## config.mk

```make
export PLATFORM = asap7
export DESIGN_NAME = do_tan_so
export DESIGN_NICKNAME = d
export VERILOG_FILES = /design/src/rtl/do_tan_so_pkg.sv /design/src/rtl/dong_bo_canh.sv /design/src/rtl/do_tan_so.sv
export SDC_FILE = /design/constraint.sdc
export NUM_CORES = 1
export LEC_CHECK = 0
export BUFFER_PORTS_ARGS = -buffer_cell BUFx3_ASAP7_75t_R
export CAP_MARGIN = 10
export CORE_ASPECT_RATIO = 1.75
export CORE_UTILIZATION = 40
export CORNER = BC
export CTS_CLUSTER_DIAMETER = 25
export CTS_CLUSTER_SIZE = 8
export DETAILED_ROUTE_END_ITERATION = 7
export GPL_TIMING_DRIVEN = 0
export PLACE_DENSITY_LB_ADDON = 0.08
export RECOVER_POWER = 100
export SLEW_MARGIN = 10
export SYNTH_ARGS = -nofsm -noshare
export SYNTH_HDL_FRONTEND = slang
export SYNTH_SLANG_ARGS = --single-unit
```

## constraint.sdc

```tcl
# times in ps, capacitances in fF
create_clock -name clki -period 304 [get_ports clki]
set_clock_uncertainty 5 [all_clocks]
set_input_delay 15.2 -clock clki [delete_from_list [all_inputs] [get_ports clki]]
set_output_delay 15.2 -clock clki [all_outputs]
set_load 1 [all_outputs]
```

## src/rtl/do_tan_so_pkg.sv

```systemverilog
// Shared parameters and state encoding for the pulse-measurement blocks.
package do_tan_so_pkg;

  localparam int unsigned DefGateCycles = 100000000;
  localparam int unsigned DefCntW       = 32;

  typedef enum logic {
    StIdle    = 1'b0,
    StMeasure = 1'b1
  } state_e;

  // Width of a counter that spans 0..n-1; never narrower than one bit.
  function automatic int unsigned gate_w(input int unsigned n);
    return (n > 1) ? $clog2(n) : 1;
  endfunction

endpackage

```

## src/rtl/dong_bo_canh.sv

```systemverilog
// Two-flop synchronizer followed by a registered rising-edge detector.
module dong_bo_canh (
  input  logic clki,
  input  logic rst_n,
  input  logic d_i,
  output logic rise_o
);

  logic r_sync1;
  logic r_sync2;
  logic r_sync3;
  logic r_rise;

  always_ff @(posedge clki or negedge rst_n) begin
    if (!rst_n) begin
      r_sync1 <= 1'b0;
      r_sync2 <= 1'b0;
      r_sync3 <= 1'b0;
      r_rise  <= 1'b0;
    end else begin
      r_sync1 <= d_i;
      r_sync2 <= r_sync1;
      r_sync3 <= r_sync2;
      r_rise  <= r_sync2 & ~r_sync3;
    end
  end

  assign rise_o = r_rise;

endmodule

```

## src/rtl/do_tan_so.sv

```systemverilog
// Frequency counter: counts sig_i rising edges over a fixed gate window of clki cycles.
module do_tan_so
  import do_tan_so_pkg::*;
#(
  parameter int unsigned GATE_CYCLES = DefGateCycles,
  parameter int unsigned CNT_W       = DefCntW
) (
  input  logic             clki,
  input  logic             rst_n,
  input  logic             en,
  input  logic             sig_i,
  output logic [CNT_W-1:0] freq_o,
  output logic             valid_o,
  output logic             ovf_o,
  output logic             busy_o
);

  localparam int unsigned           GateW    = gate_w(GATE_CYCLES);
  localparam logic [GateW-1:0]      GateLast = GateW'(GATE_CYCLES - 1);
  localparam logic [CNT_W-1:0]      CntMax   = {CNT_W{1'b1}};

  state_e             r_state, w_state_d;
  logic [GateW-1:0]   r_gate, w_gate_d;
  logic [CNT_W-1:0]   r_cnt, w_cnt_d;
  logic               r_sat, w_sat_d;
  logic [CNT_W-1:0]   r_freq, w_freq_d;
  logic               r_ovf, w_ovf_d;
  logic               r_valid, w_valid_d;

  logic               w_rise;
  logic               w_terminal;
  logic               w_sat_hit;
  logic [CNT_W-1:0]   w_cnt_inc;

  dong_bo_canh u_dong_bo_canh (
    .clki   (clki),
    .rst_n  (rst_n),
    .d_i    (sig_i),
    .rise_o (w_rise)
  );

  always_comb begin
    w_terminal = (r_gate == GateLast);
    // An edge arriving while the counter is already full is dropped and flagged.
    w_sat_hit  = w_rise && (r_cnt == CntMax);
    w_cnt_inc  = (w_rise && !w_sat_hit) ? r_cnt + CNT_W'(1) : r_cnt;

    w_state_d = r_state;
    w_gate_d  = r_gate;
    w_cnt_d   = r_cnt;
    w_sat_d   = r_sat;
    w_freq_d  = r_freq;
    w_ovf_d   = r_ovf;
    w_valid_d = 1'b0;

    case (r_state)
      StIdle: begin
        w_gate_d = '0;
        w_cnt_d  = '0;
        w_sat_d  = 1'b0;
        if (en) w_state_d = StMeasure;
      end
      StMeasure: begin
        if (w_terminal) begin
          w_freq_d  = w_cnt_inc;
          w_ovf_d   = r_sat | w_sat_hit;
          w_valid_d = 1'b1;
          w_gate_d  = '0;
          w_cnt_d   = '0;
          w_sat_d   = 1'b0;
          if (!en) w_state_d = StIdle;
        end else if (!en) begin
          w_state_d = StIdle;
          w_gate_d  = '0;
          w_cnt_d   = '0;
          w_sat_d   = 1'b0;
        end else begin
          w_gate_d = r_gate + GateW'(1);
          w_cnt_d  = w_cnt_inc;
          w_sat_d  = r_sat | w_sat_hit;
        end
      end
      default: w_state_d = StIdle;
    endcase
  end

  always_ff @(posedge clki or negedge rst_n) begin
    if (!rst_n) begin
      r_state <= StIdle;
      r_gate  <= '0;
      r_cnt   <= '0;
      r_sat   <= 1'b0;
      r_freq  <= '0;
      r_ovf   <= 1'b0;
      r_valid <= 1'b0;
    end else begin
      r_state <= w_state_d;
      r_gate  <= w_gate_d;
      r_cnt   <= w_cnt_d;
      r_sat   <= w_sat_d;
      r_freq  <= w_freq_d;
      r_ovf   <= w_ovf_d;
      r_valid <= w_valid_d;
    end
  end

  assign freq_o  = r_freq;
  assign valid_o = r_valid;
  assign ovf_o   = r_ovf;
  assign busy_o  = (r_state == StMeasure);

endmodule

```

-- After elaboration in Yosys (flattened, before gate mapping)
Cells that the tools add are included.
- $add $sub $neg: 2
- equality and inequality tests: 2
- muxes and demuxes: 13
- reduce and logical (&&, ||, !) cells: 4
- bitwise operators: 4
- operator list (operator ; number):
    $mux W32 ; 3
    $pmux W32 S2 ; 1
    $mux W27 ; 2
    $pmux W27 S2 ; 1
    $add A32 B1 Y32 const B ; 1
    $eq A32 B32 Y1 const B ; 1
    $add A27 B1 Y27 const B ; 1
    $eq A27 B27 Y1 const B ; 1
    $mux W1 ; 5
    $logic_and A1 B1 Y1 ; 2
    $not A1 Y1 ; 2
    $pmux W1 S2 ; 1
    $reduce_and A2 Y1 ; 1
    $and A1 B1 Y1 ; 1
    $logic_not A1 Y1 ; 1
    $or A1 B1 Y1 ; 1
- output and inout port bits: 35
- input port bits: 4
- bits in registers: 99
- word-level logic and storage cells: 36

-- Longest topological paths before layout
Gate-level depths: netlist of run 1.
- word-level depth: 8
- mapped depth: 9
- mapped depth without buffers: 5

-- Modules after synthesis
From an unflattened synthesis of run 1, not the netlist that was laid out.
- cell total of the unflattened synthesis: 461
- area total of the unflattened synthesis: 74.081 um^2
- modules (own cells, without submodules) (module ; instances ; cells each ; sequential area each (um^2) ; area an instance (um^2)):
    do_tan_so ; 1 ; 452 ; 36.013 ; 72.200
    dong_bo_canh ; 1 ; 9 ; 1.516 ; 1.881

-- Least setup slack after synthesis of run 1
No wires, ideal clock.
- kind: register to register
- from: register r_cnt[4]
- to: register r_cnt[30]
- period minus slack after synthesis: 245.9 ps
- data arrival time: 226.1 ps
- slack: 58.1 ps
- stages on the path, launching flop included: 8
- library setup time: 14.8 ps
- path buffers: 2
- path through: DFFASRHQNx1 OR5x1 BUFx3 OR5x1 BUFx3 OR5x1 OAI21x1 AND3x2
- longest elaborated chain between the ends: 8
- elaborated cells on any way between the ends: 9
- classes of those cells: 1 x add/sub; 1 x eq/ne; 4 x mux; 3 x reduce/logical
- ends and longest elaborated chain (element ; line ; source):
    from (decl) ; do_tan_so.sv:24 ; logic [CNT_W-1:0] r_cnt, w_cnt_d;
    from (signal assigned) ; do_tan_so.sv:99 ; r_cnt <= w_cnt_d;
    branches (longest 4 deep; another with $add A32 B1 Y32) ; n/a ;
    $mux W32 (*) ; do_tan_so.sv:46 ; w_cnt_inc = (w_rise && !w_sat_hit) ? r_cnt + CNT_W'(1) : r_cnt;
    $mux W32 (*) ; do_tan_so.sv:72 ; end else if (!en) begin
    $mux W32 (*) ; do_tan_so.sv:64 ; if (w_terminal) begin
    $pmux W32 S2 (*) ; do_tan_so.sv:56 ; case (r_state)
    net w_cnt_d[30] ; do_tan_so.sv:24 ;
Mark *: on every way through the listed nets, which the timed path passes.
A chain may end at the register's enable or synchronous reset.

-- Final worst setup path of run 1
- from: register r_cnt[4]
- to: register r_cnt[24]
Same word-level chain as after synthesis.

==> results of run 1 <==
==> power by group <==
group | internal [mW] | leakage (nW) | switching [mW]
logic | 0.0116 | 31.0 | 0.0342
registers | 0.270 | 9.92 | 0.00173
clock network | 0.125 | 1.44 | 0.172
total | 0.407 | 42.4 | 0.208
==> layer usage <==
metal  wire [µm]  track usage  up-vias
M7             0            0        -
M6             0            0        0
M5            35       0.0237        0
M4            80       0.0148       38
M3           960        0.183      219
M2           566        0.151     3080
M1             -            -     1988
==> state kept, by name, summed over array words and instances (netlist names) <==
| register | count |
|---|---|
| busy_o | 1 |
| ovf_o | 1 |
| r_sat | 1 |
| r_gate | 27 |
| r_cnt | 32 |
| freq_o | 32 |
| u_dong_bo_canh.r_sync3 | 1 |
| valid_o | 1 |
| u_dong_bo_canh.rise_o | 1 |
| u_dong_bo_canh.r_sync1 | 1 |
| u_dong_bo_canh.r_sync2 | 1 |
==> cell type report <==
type                       count  area (µm²)  area share
buffer                        31        2.81      0.0306
sequential                    99        37.5       0.407
tap                          136        3.97      0.0431
clock inverter                 5       0.408     0.00443
timing repair buffer          52        3.79      0.0412
inverter                      62        2.71      0.0294
tie                           99        4.33      0.0470
clock buffer                  11        1.39      0.0150
multi-input combinational    317        35.2       0.382
==> cells by family (layout without fill, tap and decap cells) <==
logic type,after synthesis,count (layout)
other,1,99
xor gates and xnor gates,8,8
DFF,99,99
and+or+nand+nor,222,222
AOI/OAI and AO/OA,87,87
buffers and inverters,93,161
==> cell usage after synthesis (3+ instances only) <==
cell type	number	area, µm²
DFFASRHQNx1	99	37.5
INVx1	62	2.71
AND3x1	35	3.06
NOR2x1	29	2.54
OR3x1	27	2.36
OR2x2	26	2.27
NAND2x1	25	2.19
OR4x1	24	2.45
OAI21x1	21	2.45
AO31x2	19	4.43
AO21x1	15	1.31
OR5x1	15	1.75
BUFx2	14	1.02
AND3x2	12	1.22
BUFx3	12	1.05
OA21x2	9	0.919
AND2x4	8	1.17
NOR3x1	8	1.28
AO22x1	6	0.787
XNOR2x2	6	0.962
OA211x2	5	0.583
OA31x2	4	0.875
OR4x2	3	0.350
==> metrics by stage <==
| step | instances | setup slack (ps) | area (µm²) | util |
|---|---|---|---|---|
| 2_1_floorplan | 608 | 58.1 | 83.2 | - |
| 3_3_place_gp | 782 | 42.1 | 90.5 | 0.465 |
| 3_5_place_dp | 783 | 40.5 | 90.8 | 0.467 |
| 4_1_cts | 811 | 37.0 | 93.4 | 0.481 |
| 5_1_grt | 812 | 13.4 | 92.1 | 0.474 |
| 6_report | 812 | 19.5 | 92.1 | 0.474 |
==> worst min-delay path by stage <==
stage,from,cells past startpoint,slack [ps],endpoint
finish,en,5,5,busy_o
global route,en,5,3,busy_o
CTS,sig_i,5,0.07,u_dong_bo_canh.r_sync1
detailed placement,sig_i,1,10,u_dong_bo_canh.r_sync1
global placement,sig_i,1,10,u_dong_bo_canh.r_sync1
floorplan,rst_n,0,-7,busy_o
==> tightest hold or removal path, stage by stage <==
cell and delay, ps:
BUFx2 10, BUFx2 12, BUFx2 12, BUFx2 13, BUFx2 12
==> timing repair <==
item | CTS | global route
hold endpoints to repair | 47 | 1
hold buffers | 12 | 1
setup endpoints to repair | 0 | 0
==> metrics.yaml, run 1 <==
status: "complete, no violations"
placement_rows: 68
timing.critical_path.arrival_ps: 317
synth_xor_area_frac: 0.0163
clk_latency_ps: 51
synth_seq_cells: 99
static_power_due_to_leakage_nw: 42.4
critical_path.endpoint: "r_cnt[24]"
syn_area_um2: 78.9
ys.flop_type: "DFFASRHQNx1"
r2r.worst_path.cells: 9
floorplan.io_pins: 39
post_synth.cell_area_avg_um2: 0.155
design.core.area_um2: 194
worst_ep_required_time_ps: 336
ant_nets: 0
grt_overflow: 0
buffer_ports.inserted: 38
dr.pass1.iters: 4
nFillCells: 1053
r2r_slack_ps: 19
final_period_minus_worst_setup_slack_ps: 285
startpoint_type: "register"
combinational_family_with_the_most_area_after_synthesis: "simple AND/OR/NAND/NOR gates"
timing_worst_slew_pin_value_ps: 182
slew_violations: 0
rsz_0062_raised_after_global_routing: "no"
final_min_period_over_clock_period: 0.936
final_nets: 675
grt_start_max_net_pins: 55
initialDrtViolationCount: 79
first_global_vias: 5006
tritoncts.num_buffers: 9
most-common-layout-cells: "DFFASRHQNx1, TIEHIx1, BUFx2, INVx1, AND3x1"
clock_tree.htree_level_count: 3
synth.distinct_cells: 41
irDropWorstVdd_mv: 3.42
crit_top_cell: "BUFx2"
gpl_congestion: 0.558
finalSetupViolCount: 0
timing.setup.critical_path_class: "reg -> reg"
clock_tree_from_tritoncts: "built"
final.setup.tns_ps: 0
critical_path_buf_inv_count: 4
die-height_um: 20.6
regToRegStartpoint: "r_cnt[4]"
numClockSinks: 99
synth-compound-area-share: 0.159
die_area_um2: 260
die_x_um: 12.6
crit_cells: 9
async_reset_ff_frac: 1.00
timing.critical_path.from: "r_cnt[4]"
p_per_area_mw_per_mm2: 6680
post_synth_and_or_nand_nor_area_fraction: 0.276
r2r_end: "r_cnt[24]"
whs_ps: 4.65
achievable-frequency_mhz: 3510
synth_sequential_area_ratio: 0.476
critical-path-slowest-cell: "DFFASRHQNx1"
postCtsSetupRepairBufs: 0
wire_length_per_cell_after_detailed_routing_um: 2.02
cts_resized: 0
critical-path-top-delay-family: "simple AND/OR/NAND/NOR gates"
series_of_cell_instances_along_the_critical_path: "OR5x1 -> BUFx2 -> OR3x1 -> BUFx2 -> NOR3x1 -> BUFx3 -> BUFx2 -> NOR2x1 -> NOR3x1"
count_of_unresolved_drc_violations_after_routing: 0
slew_headroom: 0.432
cts-root-buf: "BUFx4"
clockBufferDepth: 2
grt_util_all_layers: 0.0775
finalHoldViolCount: 0
crit_path_max_fanout: 10
vias_per_cell: 6.56
clk_pin_slew_worst_paths_ps: 22
adder_and_majority_gate_portion_of_the_synthesized_area: 0
ant_diodes: 0
drive_above_1_share: 0.291
layout-area-overhead-vs-synth_pct: 16.8
power_mw: 0.615
vias: 5325
synth.yosys.warnings: 1
synth_cells: 510
first_pass_grt_wire_length_um: 2570
holdCritPathClass: "in -> reg"
start_util: 0.406
critical_path.endpoint_type: "register"
totalWireLength_um: 1640
critical_path.max_stage_delay_ps: 54
dp.final_hpwl_um: 1190
maxCapViolCount: 0
No activity file was read; power rests on OpenSTA's default activity.
==> inputs of run 2 (changes only) <==
PLACE_DENSITY = 0.63   (was unset)
PLACE_DENSITY_LB_ADDON = unset   (was 0.08)
==> metrics.yaml, run 2 (synthesized netlist as in run 1, its figures left out) <==
final_nets: 675  # unchanged
floorplan.io_pins: 39  # unchanged
crit_cells: 9  # unchanged
startpoint_type: "register"  # unchanged
seqCellArea_um2: 37.5  # unchanged
vias_per_cell: 6.57  # was 6.56
drive_above_1_share: 0.291  # unchanged
start_util: 0.406  # unchanged
gpl_congestion: 0.581  # was 0.558
ant_nets: 0  # unchanged
worst_ep_required_time_ps: 334  # was 336 ps
totalWireLength_um: 1590  # was 1640 µm
finalSetupViolCount: 0  # unchanged
register_share_of_total_power: 0.455  # was 0.442
wire_length_per_cell_after_detailed_routing_um: 1.96  # was 2.02 µm
post-route-util: 0.473  # was 0.474
achievable-frequency_mhz: 3550  # was 3510 MHz
crit_top_cell: "BUFx2"  # unchanged
ant_diodes: 0  # unchanged
placed_cells: 784  # was 783
slew_violations: 0  # unchanged
die_x_um: 12.6  # unchanged
grt_util_all_layers: 0.0756  # was 0.0775
final_min_period_over_clock_period: 0.927  # was 0.936
clock_tree_from_tritoncts: "built"  # unchanged
final_period_minus_worst_setup_slack_ps: 282  # was 285 ps
clock_tree.htree_level_count: 3  # unchanged
buffer_ports.inserted: 38  # unchanged
nFillCells: 1066  # was 1,053
critical_path.endpoint_type: "register"  # unchanged
vias: 5331  # was 5,325
crit_path_max_fanout: 10  # unchanged
power_mw: 0.598  # was 0.615 mW
maxCapViolCount: 0  # unchanged
critical-path-top-delay-family: "buffers and inverters"  # was simple AND/OR/NAND/NOR gates
count_of_unresolved_drc_violations_after_routing: 0  # unchanged
sw_frac: 0.347  # was 0.339
timing.setup.critical_path_class: "reg -> reg"  # unchanged
r2r.worst_path.cells: 9  # unchanged
slew_headroom: 0.461  # was 0.432
dp.final_hpwl_um: 1200  # was 1190 µm
critical-path-slowest-cell: "DFFASRHQNx1"  # unchanged
die_area_um2: 260  # unchanged
grt_start_max_net_pins: 46  # was 55
holdCritPathClass: "in -> reg"  # unchanged
timing.final.ws_setup_ps: 22.2  # was 19.5 ps
most-common-layout-cells: "DFFASRHQNx1, TIEHIx1, BUFx2, INVx1, AND3x1"  # unchanged
clk_latency_ps: 50  # was 51 ps
critical_path.max_stage_delay_ps: 54  # about the same
clk_pin_slew_worst_paths_ps: 22  # about the same
cts_resized: 0  # unchanged
preCtsSetupSlack_ps: 39.4  # was 40.5 ps
design.core.area_um2: 194  # unchanged
cts-root-buf: "BUFx4"  # unchanged
static_power_due_to_leakage_nw: 42.1  # was 42.4 nW
series_of_cell_instances_along_the_critical_path: "OR5x1 -> BUFx2 -> OR3x1 -> BUFx2 -> NOR3x1 -> BUFx2 -> BUFx3 -> NOR2x1 -> NOR3x1"  # was OR5x1 -> BUFx2 -> OR3x1 -> BUFx2 -> NOR3x1 -> BUFx3 -> BUFx2 -> NOR2x1 -> NOR3x1
rsz_0062_raised_after_global_routing: "no"  # unchanged
dpl-instance-area_um2: 91.1  # was 90.8 µm²
pwr-share-clk: 0.469  # was 0.484
worstHoldPathCells: 5  # unchanged
timing_worst_slew_pin_value_ps: 173  # was 182 ps
numClockSinks: 99  # unchanged
finalHoldViolCount: 0  # unchanged
p_per_area_mw_per_mm2: 6500  # was 6680 mW/mm²
switchingPower_mw: 0.208  # about the same
first_global_vias: 5062  # was 5,006
status: "complete, no violations"  # unchanged
finish.cell_count_without_fillers: 812  # unchanged
first_pass_grt_wire_length_um: 2560  # was 2570 µm
share_of_power_burned_in_combinational_logic: 0.076  # was 0.074
layout.cell_area.non_filler_um2: 91.9  # was 92.1 µm²
multiInputGateArea_um2: 35.1  # was 35.2 µm²
dr.pass1.iters: 4  # unchanged
placement_rows: 68  # unchanged
layout-area-overhead-vs-synth_pct: 16.5  # was 16.8%
whs_ps: 4.58  # was 4.65 ps
die-height_um: 20.6  # unchanged
grt_overflow: 0  # unchanged
clockBufferDepth: 2  # unchanged
critical_path_buf_inv_count: 4  # unchanged
internal-power_mw: 0.390  # was 0.407 mW
timing.critical_path.arrival_ps: 312  # was 317 ps
final.setup.tns_ps: 0  # unchanged
irDropWorstVdd_mv: 4.05  # was 3.42 mV
initialDrtViolationCount: 121  # was 79
tritoncts.num_buffers: 9  # unchanged
==> run 2: cell types whose count changed in the layout (fill, tap and decap cells not counted) <==
cell / delta
AND2x2: +1
AND2x4: -1
BUFx12: -1
BUFx2: +1
INVx3: -1
INVx5: +1
==> run 2: worst register-to-register path: cells and delay by family, from the launching register on <==
family	cells	stage delay (ps)
simple gates	5	104
buf+inv	4	103
flops	1	54
==> run 2: power groups by stage <==
stage,Combinational [mW],Sequential (mW),Clock [mW]
2_1_floorplan,0.0290,0.281,0
3_3_place_gp,0.0428,0.281,0
5_1_grt,0.0486,0.272,0.300
6_report,0.0455,0.272,0.280
3_5_place_dp,0.0468,0.281,0
4_1_cts,0.0501,0.272,0.285
==> run 2: repair_timing <==
action / in CTS / in global routing
hold buffers: 12 / 0
hold endpoints to repair: 42 / 0
setup buffers: 0 / 0
==> run 2: metal layers <==
metal / part of all wire / track usage / wire [µm] / vias up
M2: 0.34 / 0.149 / 541 / 3091
M1: - / - / - / 1988
M4: 0.045 / 0.0112 / 71 / 39
M7: 0 / 0 / 0 / -
M3: 0.59 / 0.181 / 945 / 213
M6: 0 / 0 / 0 / 0
M5: 0.022 / 0.0207 / 35 / 0
==> run 2: path summary, 6_finish.rpt <==
check	startpoint	to	slack, ps
min in group asynchronous	rst_n	freq_o[1]	16
min reg2reg	u_dong_bo_canh.r_sync1	u_dong_bo_canh.r_sync2	26
max in group asynchronous	rst_n	freq_o[21]	223
max	r_cnt[4]	r_cnt[24]	22
max reg2reg	r_cnt[4]	r_cnt[24]	22
min	sig_i	u_dong_bo_canh.r_sync1	5
==> run 2: area by class of cell <==
type | count | area share
tie | 99 | 0.0471
clock buffer | 11 | 0.0133
multi-input combinational | 317 | 0.382
inverter | 62 | 0.0295
buffer | 31 | 0.0306
sequential | 99 | 0.408
clock inverter | 5 | 0.00476
timing repair buffer | 52 | 0.0412
tap | 136 | 0.0431
